## src/rtl/raytracer_dda.sv

```systemverilog
// -----------------------------------------------------------------------------
// raytracer_dda
//
// Grid raytracer sitting between the column renderer and the grid memory.
// Starting from a fixed-point position, it repeatedly adds a signed per-step
// direction vector. It looks up the map tile under each visited position and
// stops on the first non-empty tile (HIT), on leaving the map (MISS), or when
// the step budget is exhausted (TIMEOUT).
//
// Registered-read grid memories are supported: GRID_LAT cycles are spent in
// WAIT after every address change before grid_out is trusted.
//
// Ports
//   clock       system clock
//   reset       asynchronous, active-low reset
//   start       begin a trace (sampled only while idle)
//   x, y        unsigned fixed-point start position
//   dir_x/y     signed two's-complement increment per step
//   busy        high from LOAD through DONE inclusive
//   done        one-cycle pulse; results are valid from this cycle on
//   status      00 HIT, 01 MISS (left map), 10 TIMEOUT
//   result_x/y  current / final cell coordinates
//   hit_tile    tile code on HIT, otherwise 0
//   step_count  number of steps taken
//   grid_x/y    grid memory address (cell under the current position)
//   grid_out    grid memory read data (0 = empty)
// -----------------------------------------------------------------------------
module raytracer_dda #(
    parameter int X_W        = 14,
    parameter int Y_W        = 13,
    parameter int CELL_SHIFT = 8,
    parameter int DIR_W      = 10,
    parameter int MAP_COLS   = 64,
    parameter int MAP_ROWS   = 32,
    parameter int TILE_W     = 3,
    parameter int GRID_LAT   = 0,
    parameter int STEP_W     = 8
) (
    input  logic                      clock,
    input  logic                      reset,
    input  logic                      start,
    input  logic [X_W-1:0]            x,
    input  logic [Y_W-1:0]            y,
    input  logic [DIR_W-1:0]          dir_x,
    input  logic [DIR_W-1:0]          dir_y,
    output logic                      busy,
    output logic                      done,
    output logic [1:0]                status,
    output logic [X_W-CELL_SHIFT-1:0] result_x,
    output logic [Y_W-CELL_SHIFT-1:0] result_y,
    output logic [TILE_W-1:0]         hit_tile,
    output logic [STEP_W-1:0]         step_count,
    output logic [X_W-CELL_SHIFT-1:0] grid_x,
    output logic [Y_W-CELL_SHIFT-1:0] grid_y,
    input  logic [TILE_W-1:0]         grid_out
);

    localparam int CX_W = X_W - CELL_SHIFT;
    localparam int CY_W = Y_W - CELL_SHIFT;

    // Map limits held one bit wider than a cell index so that a limit equal
    // to 2^CX_W (a map filling the whole address space) is representable.
    localparam logic [CX_W:0] COLS_LIM = (CX_W + 1)'(MAP_COLS);
    localparam logic [CY_W:0] ROWS_LIM = (CY_W + 1)'(MAP_ROWS);

    localparam logic [STEP_W-1:0] MAX_STEPS = '1;
    localparam logic [1:0]        LAT_INIT  = 2'(GRID_LAT);
    localparam bit                HAS_LAT   = (GRID_LAT > 0);

    localparam logic [2:0] S_IDLE  = 3'd0;
    localparam logic [2:0] S_LOAD  = 3'd1;
    localparam logic [2:0] S_WAIT  = 3'd2;
    localparam logic [2:0] S_CHECK = 3'd3;
    localparam logic [2:0] S_STEP  = 3'd4;
    localparam logic [2:0] S_DONE  = 3'd5;

    localparam logic [1:0] ST_HIT     = 2'b00;
    localparam logic [1:0] ST_MISS    = 2'b01;
    localparam logic [1:0] ST_TIMEOUT = 2'b10;

    logic [2:0]        state;
    logic [X_W-1:0]    pos_x;
    logic [Y_W-1:0]    pos_y;
    logic [DIR_W-1:0]  dir_xr;
    logic [DIR_W-1:0]  dir_yr;
    logic [STEP_W-1:0] steps;
    logic [1:0]        wait_cnt;
    logic [1:0]        status_r;
    logic [TILE_W-1:0] hit_tile_r;

    logic [X_W:0]      next_x;
    logic [Y_W:0]      next_y;
    logic              start_off_map;
    logic              next_off_map;

    // The address and the reported cell both come straight from the
    // position registers, so the result always names the cell last visited.
    assign grid_x     = pos_x[X_W-1:CELL_SHIFT];
    assign grid_y     = pos_y[Y_W-1:CELL_SHIFT];
    assign result_x   = grid_x;
    assign result_y   = grid_y;
    assign busy       = (state != S_IDLE);
    assign done       = (state == S_DONE);
    assign status     = status_r;
    assign hit_tile   = hit_tile_r;
    assign step_count = steps;

    // Candidate next position, one bit wider than the position. Because
    // |dir| never exceeds 2^(DIR_W-1) <= 2^X_W, both an underflow below
    // zero and an overflow past 2^X_W land with the top bit set, so that bit
    // alone flags "left the addressable range".
    assign next_x = {1'b0, pos_x} + {{(X_W + 1 - DIR_W){dir_xr[DIR_W-1]}}, dir_xr};
    assign next_y = {1'b0, pos_y} + {{(Y_W + 1 - DIR_W){dir_yr[DIR_W-1]}}, dir_yr};

    // Start position rejected before any memory lookup if its cell lies
    // outside the valid map area.
    assign start_off_map = ({1'b0, x[X_W-1:CELL_SHIFT]} >= COLS_LIM) ||
                           ({1'b0, y[Y_W-1:CELL_SHIFT]} >= ROWS_LIM);

    assign next_off_map  = next_x[X_W] || next_y[Y_W] ||
                           ({1'b0, next_x[X_W-1:CELL_SHIFT]} >= COLS_LIM) ||
                           ({1'b0, next_y[Y_W-1:CELL_SHIFT]} >= ROWS_LIM);

    // Trace controller. LOAD captures the inputs so they may change freely
    // afterwards. Each visited cell costs one CHECK, preceded by GRID_LAT
    // WAIT cycles so that a registered grid memory has caught up with the
    // new address. Results are cleared only in LOAD, so they hold after DONE.
    always_ff @(posedge clock or negedge reset) begin
        if (!reset) begin
            state      <= S_IDLE;
            pos_x      <= '0;
            pos_y      <= '0;
            dir_xr     <= '0;
            dir_yr     <= '0;
            steps      <= '0;
            wait_cnt   <= '0;
            status_r   <= ST_HIT;
            hit_tile_r <= '0;
        end else begin
            case (state)
                S_IDLE: begin
                    if (start) begin
                        state <= S_LOAD;
                    end
                end

                S_LOAD: begin
                    pos_x      <= x;
                    pos_y      <= y;
                    dir_xr     <= dir_x;
                    dir_yr     <= dir_y;
                    steps      <= '0;
                    wait_cnt   <= LAT_INIT;
                    status_r   <= ST_HIT;
                    hit_tile_r <= '0;
                    if (start_off_map) begin
                        status_r <= ST_MISS;
                        state    <= S_DONE;
                    end else if (HAS_LAT) begin
                        state <= S_WAIT;
                    end else begin
                        state <= S_CHECK;
                    end
                end

                // The counter is tested before it is decremented, so exactly
                // GRID_LAT cycles are spent here.
                S_WAIT: begin
                    wait_cnt <= wait_cnt - 2'd1;
                    if (wait_cnt == 2'd1) begin
                        state <= S_CHECK;
                    end
                end

                // A solid tile wins over an exhausted budget.
                S_CHECK: begin
                    if (grid_out != '0) begin
                        status_r   <= ST_HIT;
                        hit_tile_r <= grid_out;
                        state      <= S_DONE;
                    end else if (steps == MAX_STEPS) begin
                        status_r <= ST_TIMEOUT;
                        state    <= S_DONE;
                    end else begin
                        state <= S_STEP;
                    end
                end

                // A step that would leave the map is not taken: position and
                // step count stay on the last valid cell.
                S_STEP: begin
                    if (next_off_map) begin
                        status_r <= ST_MISS;
                        state    <= S_DONE;
                    end else begin
                        pos_x    <= next_x[X_W-1:0];
                        pos_y    <= next_y[Y_W-1:0];
                        steps    <= steps + 1'b1;
                        wait_cnt <= LAT_INIT;
                        state    <= HAS_LAT ? S_WAIT : S_CHECK;
                    end
                end

                S_DONE: begin
                    state <= S_IDLE;
                end

                default: begin
                    state <= S_IDLE;
                end
            endcase
        end
    end

endmodule
```

## config.mk

```make
export PLATFORM = ihp-sg13g2
export DESIGN_NAME = raytracer_dda
export DESIGN_NICKNAME = d
export VERILOG_FILES = /design/src/rtl/raytracer_dda.sv
export SDC_FILE = /design/constraint.sdc
export NUM_CORES = 1
export LEC_CHECK = 0
export BUFFER_PORTS_ARGS = -buffer_cell sg13g2_buf_2
export CAP_MARGIN = 30
export CORE_AREA = 22 22 126 206
export CTS_BUF_LIST = sg13g2_buf_8
export DETAILED_ROUTE_END_ITERATION = 10
export DIE_AREA = 0 0 148 228
export PLACE_DENSITY = 0.68
export SLEW_MARGIN = 20
export SYNTH_ARGS = -nofsm -noshare
export SYNTH_HDL_FRONTEND = slang
export SYNTH_SLANG_ARGS = --single-unit
```

## constraint.sdc

```tcl
create_clock -name clock -period 1.5 [get_ports clock]
set_input_delay 0.3 -clock clock [delete_from_list [all_inputs] [get_ports clock]]
set_output_delay 0.3 -clock clock [all_outputs]
set_load 0.01 [all_outputs]
```

======== Word-level counts from Yosys, hierarchy flattened ========
Cells that the tools add are included.
word-level totals
  output and inout bits ................... 37
  word-level logic and storage cells ...... 59
  register bits after elaboration ......... 65
  input port bits ......................... 53
operators by class
  add/sub/neg operators ................... 4
  reductions and logical operators ........ 13
  muxes and demuxes ....................... 20
  eq/ne operators ......................... 13
operator list
  operator                                              count
  one-hot mux 14 bit (2 select lines)                   1
  one-hot mux 13 bit (2 select lines)                   1
  one-hot mux 8 bit (2 select lines)                    1
  adder 14 x 15 -> 15 bit                               1
  one-hot mux 3 bit (5 select lines)                    1
  adder 13 x 14 -> 14 bit                               1
  two-way mux 14 bit                                    1
  two-way mux 13 bit                                    1
  two-way mux 3 bit                                     4
  one-hot mux 2 bit (3 select lines)                    2
  nonzero test 3 bit                                    4
  != test 2 bit (second input constant)                 5
  adder 8 x 1 -> 8 bit (second input constant)          1
  equality test 8 bit (second input constant)           1
  two-way mux 2 bit                                     4
  two-way mux 8 bit                                     1
  AND reduction 2 bit                                   4
  equality test 3 x 2 -> 1 bit (second input constant)  2
  equality test 3 bit (second input constant)           2
  one-hot mux 3 bit (2 select lines)                    1
  nonzero test 2 bit                                    2
  equality test 3 x 1 -> 1 bit (second input constant)  1
  zero test 3 bit                                       1
  != test 3 bit (second input constant)                 1
  5 further kinds                                       6

======== Logic depth before layout (Yosys ltp) ========
Gate-level depths: netlist (run 1).
  depth after elaboration ................. 4
  mapped depth ............................ 13
  gate-level depth less buffers ........... 9

======== Least setup slack after synthesis (run 1) ========
OpenSTA, ideal clock, no wires.
  path kind ............................... reg-to-reg
  start point ............................. register dir_yr[1]
  end point ............................... register pos_y[2]
  buffers on the path ..................... 4
  setup slack ............................. -162 ps
  period minus slack after synthesis ...... 1662 ps
  arrival ................................. 1536 ps
  required time ........................... 1373 ps
  library setup time ...................... 127 ps
  cell stages (with the launch flop) ...... 14
  cell sequence ........................... dfrbpq_1 > a22oi_1 > o21ai_1 > a21o_1 > buf_2 > a221oi_1 > or3_1 > buf_2 > nand3_1 > a21o_1 > buf_4 > buf_4 > a21o_1 > a22oi_1
between the ends
  cells in the longest elaborated chain, start to end .. 4
  elaborated cells between the ends (all ways) .. 6
  those cells by class .................... 1 x add/sub; 1 x eq/ne; 2 x mux; 2 x reduce/logical
RTL lines
  element                               RTL line  text
  from (decl)                           85        logic [DIR_W-1:0] dir_yr;
  from (signal assigned)                151       dir_yr <= dir_y;
  adder 13 x 14 -> 14 bit (*)           113       assign next_y = {1'b0, pos_y} + {{(Y_W + 1 - DIR_W){dir_yr[DIR_W-1]}}, dir_yr};
  logical OR 1 bit                      120       assign next_off_map = next_x[X_W] || next_y[Y_W] ||
  != test 2 bit (no source line)        --
  AND reduction 2 bit (no source line)  --
  to (signal assigned)                  149       pos_y <= y;
  to (signal assigned)                  197       pos_y <= next_y[Y_W-1:0];
  to (decl)                             83        logic [Y_W-1:0] pos_y;
Every way passes the cells marked *; elsewhere a longest branch is shown, timed or not. The select of a mux whose other input is x is not followed.
A chain may end at the register's enable or synchronous reset.

======== Final worst setup path (run 1) ========
  start point ............................. register pos_y[1]
  end point ............................... register steps[5] (netlist: step_count[5])
between the ends
  cells in the longest elaborated chain, start to end .. 4
RTL lines
  element                               RTL line  text
  adder 13 x 14 -> 14 bit               113
  logical OR 1 bit                      120
  != test 2 bit (no source line)        --
  AND reduction 2 bit (no source line)  --
  to (signal assigned)                  198       steps <= steps + 1'b1;
  to (decl)                             86        logic [STEP_W-1:0] steps;
No other way between the ends.

==> impl_metrics.json, run 1 <==
{
  "r2r_setup_slack_ns": -0.29,
  "synthDistinctLibCells": 32,
  "critical_path.endpoint": "step_count[5]",
  "rsz0062_at_grt": "true",
  "track_usage_pct": 8.59,
  "setup-violations-final": 41,
  "layout_setup_ws_ns": -0.292,
  "netlist_instances": 602,
  "final_net_count": 892,
  "worstRegToRegCells": 14,
  "synthSimpleGateAreaFrac_pct": 23.3,
  "routedWlPerCell_um": 24.8,
  "violations": "max-fanout violations, negative setup slack",
  "endpoint_kind": "flop",
  "ys_seq_area_share_pct": 38.6,
  "synth.top_cell.area_share_pct": 38.6,
  "final_max_slew_viol_count": 0,
  "place_area_um2": 9920,
  "critPathArrivalTime_ns": 1.90,
  "chipHeight_um": 228,
  "max_cap_viol_count": 0,
  "root_buffer": "buf_8",
  "critPathKind": "flop to flop",
  "place.port_buffers": 89,
  "cts_tree": "built",
  "fanout_violations": 1,
  "cts_buffer_depth": 2,
  "diodes": 0,
  "cts.clk_slew.worst_paths_ns": 0.03,
  "syn_avg_cell_area_um2": 13.7,
  "hold_buffers": 0,
  "die_w_um": 148,
  "cts.sinks": 65,
  "place_congestion": 0.530,
  "fin_crit_ns": 1.79,
  "synth_comb_area_leader": "simple AND/OR/NAND/NOR gates",
  "crit_path_max_fanout": 7,
  "max_slew_margin_pct": 89.9,
  "pin_count": 90,
  "core_area_um2": 18800,
  "outcome": "finished with violations",
  "ant_nets": 0,
  "yosysMostFrequentCell": "o21ai_1",
  "start_kind": "flop",
  "cts.htree.levels": 4,
  "fmax_ghz": 0.558,
  "synthXorXnorAreaFrac_pct": 2.64,
  "synth_top_area_cell": "dfrbpq_1",
  "peakVddDrop_mv": 18.5,
  "finalWirelength_um": 21200,
  "antenna_found_initial": 0,
  "routed_via_density": 6.11,
  "holdWs_ns": 0.231,
  "r2r-start": "pos_y[1]",
  "yosys-top-cells-count": "o21ai_1, dfrbpq_1, buf_1, nand2_1, inv_1",
  "crit_top_cell": "o21ai_1",
  "max_stage_delay_ns": 0.19,
  "design_area_um2": 11000,
  "tapCellCount": 0,
  "synth_area_leaders": "dfrbpq_1, o21ai_1, mux2_1, a22oi_1, buf_1",
  "yosys-mux-area-fraction_pct": 4.39,
  "r2r_end": "step_count[5]",
  "min_period_over_period_pct": 119,
  "crit_required_ns": 1.61,
  "synth_compound_area_share_pct": 21.3,
  "critPathLaunch": "pos_y[1]",
  "fin_skew_ns": 0.00613,
  "synth-seq-cells": 65,
  "crit_slowest_cell": "dfrbpq_2",
  "worst_pin_slew_ns": 0.253,
  "vias": 5202,
  "p_leak_nw": 553,
  "hold_path.class": "primary input to flop",
  "grt_pass1_wl_um": 32400,
  "yosys_warnings": 1,
  "grt_overflow": 0,
  "grt_pass1_vias": 4943,
  "crit_path_cell_trace": "a22oi_1 -> o21ai_1 -> a21o_1 -> buf_1 -> a22oi_1 -> buf_2 -> nor3_2 -> o21ai_1 -> buf_1 -> a21oi_2 -> buf_8 -> buf_16 -> o21ai_1 -> mux2_1",
  "dr.pass1.iters": 5,
  "grt_max_degree": 17,
  "rows": 48,
  "powerDensity_nw_per_um2": 1020,
  "utilization_pct": 58.3,
  "hpwl_um": 16600,
  "drive_gt1_share_pct": 20.1,
  "synth_ff_type": "dfrbpq_1",
  "route.detailed.drc": 0,
  "syn_to_final_growth_pct": 32.7,
  "hold_viol": 0,
  "start_util_pct": 43.9,
  "cts_buffers": 17,
  "syn_nets": 655,
  "syn_area_um2": 8260,
  "drt_iter0_drc": 349,
  "die_area_um2": 33700,
  "clock_latency_ns": 0.23
}
[per-stage QoR]
| stage | instances | TNS, ns | power (mW) | setup WS [ns] |
|---|---|---|---|---|
| final | 852 | -9.88 | 11.2 | -0.292 |
| after global routing | 852 | -15.91 | 11.9 | -0.427 |
| after CTS | 845 | -7.39 | 10.9 | -0.239 |
| after detailed placement | 795 | -9.64 | 9.09 | -0.291 |
| after global placement | 795 | -8.33 | 8.97 | -0.252 |
| after floorplan | 602 | -3.74 | 7.25 | -0.135 |
[power by group]
group          total [mW]  switching, mW  internal (mW)
Combinational        6.03           3.17           2.85
Clock                1.40          0.545          0.854
Sequential           3.77          0.400           3.37
[cell type report]
| type | count | area (um^2) |
|---|---|---|
| clock buffers | 17 | 401 |
| clock inverters | 15 | 81.6 |
| fillers | 1084 | 7850 |
| inverters | 43 | 234 |
| multi-input cells | 427 | 4340 |
| flip-flops and latches | 65 | 3200 |
| repair buffers | 285 | 2710 |
[how the worst min path moves through the flow]
stage	from	end	slack, ns	depth (start not counted)
after floorplan	pos_y[0]	pos_y[0]	0.27	2
after global placement	hit_tile[2]	hit_tile[2]	0.29	2
after detailed placement	hit_tile[2]	hit_tile[2]	0.29	2
after CTS	dir_y[6]	dir_yr[6]	0.21	3
after global routing	dir_x[3]	dir_xr[3]	0.21	3
final	dir_y[6]	dir_yr[6]	0.23	3
[cell families (layout without fill, tap and decap cells)]
group / after synthesis / count (layout)
xor gates and xnor gates: 15 / 15
buffers and inverters: 110 / 360
AOI/OAI and AO/OA: 171 / 171
DFF: 65 / 65
and+or+nand+nor: 221 / 221
muxes: 20 / 20
[cell usage in the layout (no fill, tap or decap), types with 3 or more instances in the layout]
cell type  synthesis  routed
dfrbpq_1          65      57
buf_2             13     102
nor4_1             5       4
nand2_2            1       5
a21oi_2            1       4
a221oi_1          15      15
nor2b_1            5       5
or2_1             17      17
buf_16             0       3
and3_1             3       3
xnor2_1           10      10
nand2_1           48      44
buf_1             48     157
and2_1            12      12
dfrbpq_2           0       8
xor2_1             5       5
nor3_2             2       5
nand3_1           36      36
nor2_1            42      41
buf_4              4       4
o21ai_1           84      84
mux2_1            20      19
inv_1             43      58
a21o_1            18      17
nand4_1            7       7
nand3b_1           3       3
buf_8              2      36
a22oi_1           33      33
nand2b_1          17      17
a21oi_1           20      17
nor3_1            18      15
[state kept, by name, indices dropped and copies added, names as in the netlist, 3 cells and up]
register	flops
dir_xr	10
hit_tile	3
pos_x	14
pos_y	13
dir_yr	10
state	3
step_count	8
[timing repair]
item	in CTS	in global routing
endpoints found under the setup margin	41	41
resized for setup	34	17
endpoints found under the hold margin	0	0
setup buffers	19	7
cloned	0	0
pin swaps	35	24
[worst max-delay path: cells and delay by family, from the launching register on]
family	cells	cell delay, ns
buffers and inverters	5	0.50
DFF	1	0.19
muxes	1	0.12
AOI/OAI and AO/OA	7	0.76
and+or+nand+nor	1	0.10
[routing by layer]
layer	routed length, um	up-vias	track usage [%]
Metal5	25	-	0
Metal4	1560	3	0.371
Metal3	8290	243	11.5
Metal2	11300	2329	24.1
Metal1	-	2627	-
No activity file was read; power rests on OpenSTA's default activity.
==> run 2, diff against run 1 <==
--- a/config.mk
+++ b/config.mk
@@ -5,13 +5,16 @@
 export SDC_FILE = /design/constraint.sdc
 export NUM_CORES = 1
 export LEC_CHECK = 0
+export ABC_AREA = 1
 export BUFFER_PORTS_ARGS = -buffer_cell sg13g2_buf_2
 export CAP_MARGIN = 30
-export CORE_AREA = 22 22 126 206
+export CORE_AREA = 22 22 123 200
 export CTS_BUF_LIST = sg13g2_buf_8
 export DETAILED_ROUTE_END_ITERATION = 10
-export DIE_AREA = 0 0 148 228
-export PLACE_DENSITY = 0.68
+export DIE_AREA = 0 0 145 222
+export GPL_TIMING_DRIVEN = 0
+export PLACE_DENSITY = 0.69
+export REMOVE_ABC_BUFFERS = 1
 export SLEW_MARGIN = 20
 export SYNTH_ARGS = -nofsm -noshare
 export SYNTH_HDL_FRONTEND = slang
==> run 2 against run 1 <==
The run still ends with max-fanout violations, negative setup slack unresolved. Combinational power down 10%. Critical endpoint is now status[0]. Highest routed layer is now Metal4. Die area down 4.6%. Count of clock-buffer cells in the layout stayed put. Non-clock buffer count fell by 73. Via count fell by 19%. First-iteration DRC count fell by 37%. Largest cell class unchanged. Global-route usage is 0.55 points lower. Clock skew hardly changed. Flip-flop and latch count is the same.
==> impl_metrics.json, run 2 <==
{
  "drive_gt1_share_pct": 29.8,
  "p_int_mw": 6.89,
  "place_congestion": 0.533,
  "design_area_um2": 9870,
  "busiest_layer": "Metal2",
  "swShare_pct": 35.6,
  "ys_seq_area_share_pct": 41.1,
  "setup-violations-final": 41,
  "total_power_mw": 10.7,
  "dr.pass1.iters": 4,
  "finalWirelength_um": 18200,
  "track_usage_pct": 8.04,
  "synth_ff_type": "dfrbpq_1",
  "routed_via_density": 5.65,
  "critPathArrivalTime_ns": 2.26,
  "drt_iter0_drc": 221,
  "tns_ns": -24.76,
  "die_w_um": 145,
  "fanout_violations": 1,
  "synth.top_cell.area_share_pct": 41.1,
  "routedWlPerCell_um": 24.3,
  "p_comb_share_pct": 50.6,
  "place.port_buffers": 89,
  "antenna_found_initial": 0,
  "top_register": "pos_x",
  "cts.clk_slew.worst_paths_ns": 0.03,
  "tapCellCount": 0,
  "ant_nets": 0,
  "metal3_usage_pct": 10.5,
  "yosys-top-cells-count": "nand2_1, nand2_2, dfrbpq_1",
  "crit_path_max_fanout": 6,
  "synth-seq-cells": 65,
  "metal4_usage_pct": 0.441,
  "diodes": 0,
  "fin_skew_ns": 0.00574,
  "grt_pass1_vias": 4246,
  "clock_latency_ns": 0.23,
  "hpwl_um": 13100,
  "grt_use_metal2_pct": 23.0,
  "syn_avg_cell_area_um2": 14.1,
  "core_area_um2": 17500,
  "grt_max_degree": 17,
  "root_buffer": "buf_8",
  "cts_tree": "built",
  "grt_pass1_wl_um": 28500,
  "endpoint_kind": "flop",
  "sequentialPowerShare_pct": 36.4,
  "netlist_instances": 551,
  "vias": 4225,
  "hold_buffers": 0,
  "rsz0062_at_grt": "true",
  "layout_commonest_cell": "buf_1",
  "hold_path.class": "primary input to flop",
  "clockPowerShare_pct": 13.0,
  "outcome": "finished with violations",
  "cts_buffers": 17,
  "max_slew_margin_pct": 87.6,
  "most-common-layout-cells": "buf_1, buf_2, nand2_2",
  "layout_setup_ws_ns": -0.649,
  "critPathKind": "flop to flop",
  "cts_buffer_depth": 2,
  "chipHeight_um": 222,
  "fmax_ghz": 0.465,
  "fin_crit_ns": 2.15,
  "final_net_count": 788,
  "synth_area_leaders": "dfrbpq_1, nand2_2, nand2_1, nand3_1, o21ai_1",
  "start_kind": "flop",
  "die_area_um2": 32200,
  "min_period_over_period_pct": 143,
  "rows": 46,
  "cts.sinks": 65,
  "violations": "max-fanout violations, negative setup slack",
  "largest_registers": "pos_x x14, pos_y x13",
  "crit_required_ns": 1.61,
  "worst_pin_slew_ns": 0.311,
  "pin_count": 90,
  "grt_overflow": 0,
  "peakVddDrop_mv": 15.9,
  "hold_viol": 0,
  "max_cap_viol_count": 0,
  "switchingPower_mw": 3.82,
  "synth_top_area_cell": "dfrbpq_1",
  "syn_area_um2": 7740,
  "p_leak_nw": 542,
  "place_area_um2": 8380,
  "yosysMostFrequentCell": "nand2_1",
  "utilization_pct": 56.3,
  "syn_to_final_growth_pct": 27.4,
  "route.detailed.drc": 0,
  "synthDistinctLibCells": 27,
  "place_ws_ns": -1.65,
  "yosys_warnings": 1,
  "start_util_pct": 44.2,
  "final_max_slew_viol_count": 0,
  "powerDensity_nw_per_um2": 1090,
  "cts.htree.levels": 4,
  "largest_reg_flops": 14
}
## run 2: cell types whose count changed after synthesis, sizes merged, moves of 7 or more
| cell | before | now |
|---|---|---|
| and2 | 12 | 2 |
| xor2 | 5 | 12 |
| a21o | 18 | 1 |
| a221oi | 15 | 0 |
| a22oi | 33 | 5 |
| nand3 | 36 | 60 |
| nor3 | 20 | 12 |
| or2 | 17 | 1 |
| buf | 67 | 47 |
| nand2b | 17 | 8 |
| o21ai | 84 | 34 |
| nand2 | 49 | 160 |
## run 2: power groups by stage
| stage | clock network [mW] | logic, mW | registers [mW] |
|---|---|---|---|
| floorplan | 0 | 2.97 | 3.88 |
| global placement | 0 | 3.75 | 3.86 |
| detailed placement | 0 | 4.11 | 3.90 |
| CTS | 1.42 | 5.25 | 3.90 |
| global route | 1.50 | 5.99 | 3.97 |
| finish | 1.39 | 5.42 | 3.90 |
## run 2: per-layer routing
metal / vias to the layer above / routed length, um
Metal4: 0 / 826
Metal2: 1897 / 10400
Metal1: 2193 / -
Metal5: - / 0
Metal3: 135 / 6930
## run 2: final timing paths
check                      slack [ns]  cells after the start  startpoint       endpoint
max                             -0.65                     26    pos_x[0]      status[0]
min                              0.25                      3    dir_x[6]      dir_xr[6]
max reg2reg                     -0.65                     26    pos_x[0]      status[0]
min reg2reg                      0.29                      2   status[1]      status[1]
max in group asynchronous        0.40                      5       reset  step_count[4]
min in group asynchronous        0.55                      3       reset  step_count[3]
## run 2: layout make-up
type / instances / area [um^2]
fillers: 1004 / 7660
multi-input cells: 398 / 3890
flip-flops and latches: 65 / 3200
repair buffers: 212 / 2070
clock buffers: 17 / 401
inverters: 41 / 225
clock inverters: 15 / 81.6
## run 2: critical path, cell delays in order, from the launching register on
cell,delay [ns]
dfrbpq_2,0.19
nand2_2,0.06
o21ai_1,0.13
nand2_2,0.08
nand2_2,0.05
nand2_1,0.06
nand2_2,0.05
nand3_1,0.08
nand2_2,0.05
nand2_2,0.05
nand2_1,0.06
nand2_2,0.06
nor2_2,0.07
nand3_1,0.09
nand3_1,0.10
nand2_1,0.06
o21ai_1,0.04
nand3_1,0.09
buf_2,0.11
buf_8,0.09
buf_1,0.08
buf_8,0.08
buf_8,0.08
buf_16,0.08
nand2_2,0.04
nand2_1,0.05
nand2_1,0.04
## run 2: metrics by stage
| step | hold slack (ns) | std cells |
|---|---|---|
| 2_1_floorplan | 0.280 | 504 |
| 3_3_place_gp | 0.280 | 593 |
| 3_5_place_dp | 0.285 | 638 |
| 4_1_cts | 0.231 | 751 |
| 5_1_grt | 0.234 | 748 |
| 6_report | 0.247 | 748 |
## run 2: cells by family after synthesis
group / count (synthesis) / synth area share [%]
AND/OR/NAND/NOR: 290 / 32.9
buffers and inverters: 88 / 9.35
flip-flops: 65 / 41.1
AO/OA/AOI/OAI: 64 / 7.66
XOR/XNOR: 28 / 5.25
multiplexers: 16 / 3.75
## run 2: timing repair
action                                  CTS  global route
setup buffers                            91            11
endpoints found under the setup margin   41            46
pin swaps                                13            13
endpoints found under the hold margin     0             0
gates resized for setup                  50            18
==> run 3, diff against run 2 <==
--- a/config.mk
+++ b/config.mk
@@ -5,15 +5,14 @@
 export SDC_FILE = /design/constraint.sdc
 export NUM_CORES = 1
 export LEC_CHECK = 0
-export ABC_AREA = 1
 export BUFFER_PORTS_ARGS = -buffer_cell sg13g2_buf_2
 export CAP_MARGIN = 30
-export CORE_AREA = 22 22 123 200
+export CORE_AREA = 22 22 121 197
 export CTS_BUF_LIST = sg13g2_buf_8
 export DETAILED_ROUTE_END_ITERATION = 10
-export DIE_AREA = 0 0 145 222
+export DIE_AREA = 0 0 143 219
 export GPL_TIMING_DRIVEN = 0
-export PLACE_DENSITY = 0.69
+export PLACE_DENSITY = 0.76
 export REMOVE_ABC_BUFFERS = 1
 export SLEW_MARGIN = 20
 export SYNTH_ARGS = -nofsm -noshare
==> run 3 against run 2 <==
The flow still finishes with violations (max-fanout violations, negative setup slack). Via count is 19% higher. Highest routed layer is now Metal5. Critical endpoint is now pos_x[1]. Count of clock-buffer cells in the layout did not move. Global-route usage is 1.4 points higher. Critical path type unchanged.
==> impl_metrics.json, run 3 (synthesis results as in run 1) <==
{
  "endpoint_kind": "flop",
  "outcome": "finished with violations",
  "start_util_pct": 48.0,
  "start_kind": "flop",
  "diodes": 0,
  "grt_overflow": 0,
  "crit_path_max_fanout": 4,
  "critPathKind": "flop to flop",
  "worst_pin_slew_ns": 0.283,
  "top_register": "pos_x",
  "critPathArrivalTime_ns": 2.09,
  "final_net_count": 797,
  "layout_commonest_cell": "buf_2",
  "max_slew_margin_pct": 88.7,
  "grt_pass1_vias": 4743,
  "place_congestion": 0.552,
  "track_usage_pct": 9.45,
  "routedWlPerCell_um": 28.4,
  "crit_path_cell_trace": "buf_1 -> a21oi_2 -> a221oi_1 -> nand2b_1 -> a221oi_1 -> buf_1 -> o21ai_1 -> buf_1 -> nand3_1 -> a21o_2 -> buf_8 -> buf_16 -> buf_4 -> a21o_1 -> a22oi_1",
  "routed_via_density": 6.64,
  "rows": 46,
  "syn_to_final_growth_pct": 22.6,
  "max_stage_delay_ns": 0.19,
  "metal4WireLength_um": 1820,
  "fanout_violations": 1,
  "root_buffer": "buf_8",
  "tns_ns": -15.35,
  "rsz0062_at_grt": "true",
  "fin_skew_ns": 0.00874,
  "place.port_buffers": 89,
  "grt_pass1_wl_um": 32600,
  "hold_buffers": 0,
  "powerDensity_nw_per_um2": 1050,
  "chipHeight_um": 219,
  "setup-violations-final": 41,
  "ant_nets": 0,
  "fin_crit_ns": 2.00,
  "finalWirelength_um": 21500,
  "antenna_found_initial": 0,
  "grt_max_degree": 17,
  "core_area_um2": 17200,
  "largest_reg_flops": 14,
  "hpwl_um": 15700,
  "dr.pass1.iters": 5,
  "min_period_over_period_pct": 133,
  "utilization_pct": 58.9,
  "drive_gt1_share_pct": 22.6,
  "cts_tree": "built",
  "route.detailed.drc": 0,
  "most-common-layout-cells": "buf_2, o21ai_1, buf_1",
  "violations": "max-fanout violations, negative setup slack",
  "layout_setup_ws_ns": -0.497,
  "cts_buffers": 17,
  "cts.clk_slew.worst_paths_ns": 0.03,
  "drt_iter0_drc": 463,
  "cts.sinks": 65,
  "nFillCells": 931,
  "peakVddDrop_mv": 11.4,
  "vias": 5024,
  "die_w_um": 143,
  "die_area_um2": 31300,
  "dr_wl_metal3_um": 8430,
  "path_buf_inv": 6,
  "clock_latency_ns": 0.24,
  "crit_slowest_cell": "dfrbpq_2",
  "cp_top_family": "compound AO/OA/AOI/OAI gates",
  "cts.htree.levels": 4,
  "crit_required_ns": 1.59,
  "crit_top_cell": "buf_1",
  "p_leak_nw": 508,
  "cts_buffer_depth": 2,
  "final_max_slew_viol_count": 0,
  "fmax_ghz": 0.501,
  "max_cap_viol_count": 0,
  "pin_count": 90,
  "hold_path.class": "primary input to flop",
  "drt-metal2-wl_um": 11300,
  "largest_registers": "pos_x x14, pos_y x13",
  "tapCellCount": 0,
  "hold_viol": 0
}
-- run 3: cell count changes in the layout (fill, tap and decap cells not counted), moves of 16 or more --
| cell | before | now |
|---|---|---|
| nand2_2 | 84 | 6 |
| o21ai_1 | 34 | 84 |
| nand2_1 | 76 | 43 |
| buf_1 | 105 | 73 |
| a22oi_1 | 5 | 33 |
| nand3_1 | 60 | 36 |
| a21o_1 | 1 | 17 |
| or2_1 | 1 | 17 |
-- run 3: final timing paths --
| path | startpoint | end | slack [ns] | cells after the start |
|---|---|---|---|---|
| setup / recovery | pos_x[0] | pos_x[1] | -0.50 | 15 |
| hold / removal | dir_y[6] | dir_yr[6] | 0.23 | 3 |
| setup reg to reg | pos_x[0] | pos_x[1] | -0.50 | 15 |
| hold reg to reg | hit_tile[2] | hit_tile[2] | 0.31 | 2 |
| max in group asynchronous | reset | dir_xr[2] | 0.43 | 4 |
| min in group asynchronous | reset | pos_y[9] | 0.44 | 2 |
-- run 3: final cells by class --
cell class	count	area [um^2]	area share [%]
Clock buffer	17	401	3.96
Clock inverter	15	81.6	0.806
Multi-Input combinational cell	427	4360	43.0
Sequential cell	65	3210	31.7
Timing Repair Buffer	190	1840	18.2
Inverter	43	238	2.35
-- run 3: repair_timing --
action	CTS	global route
gates cloned	0	0
setup endpoints to repair	45	52
resized for setup	67	15
setup buffers	70	15
pin swaps	30	23
-- run 3: through the flow --
step / power (mW) / cells / cell area [um^2] / worst slack, ns / hold slack (ns)
after CTS: 10.4 / 752 / 10100 / -0.375 / 0.215
after global routing: 11.2 / 757 / 10100 / -0.596 / 0.207
after detailed placement: 8.18 / 674 / 8860 / -1.24 / 0.295
after global placement: 7.78 / 624 / 8500 / -2.16 / 0.286
after floorplan: 6.86 / 535 / 7690 / -1.12 / 0.272
final: 10.6 / 757 / 10100 / -0.497 / 0.229
-- run 3: power breakdown --
part	switching [mW]	total (mW)	internal (mW)
clock	0.555	1.41	0.854
sequential	0.585	3.98	3.39
combinational	2.87	5.22	2.35
total	4.01	10.6	6.59
-- run 3: tightest hold or removal path, stage by stage --
cell and delay, ns:
buf_2 0.06, nand2_1 0.03, o21ai_1 0.04
-- run 3: routing by layer --
metal / track usage (%) / share of wire (%)
Metal5: 0 / 0.042
Metal2: 26.1 / 52
Metal4: 0.518 / 8.4
Metal3: 12.8 / 39
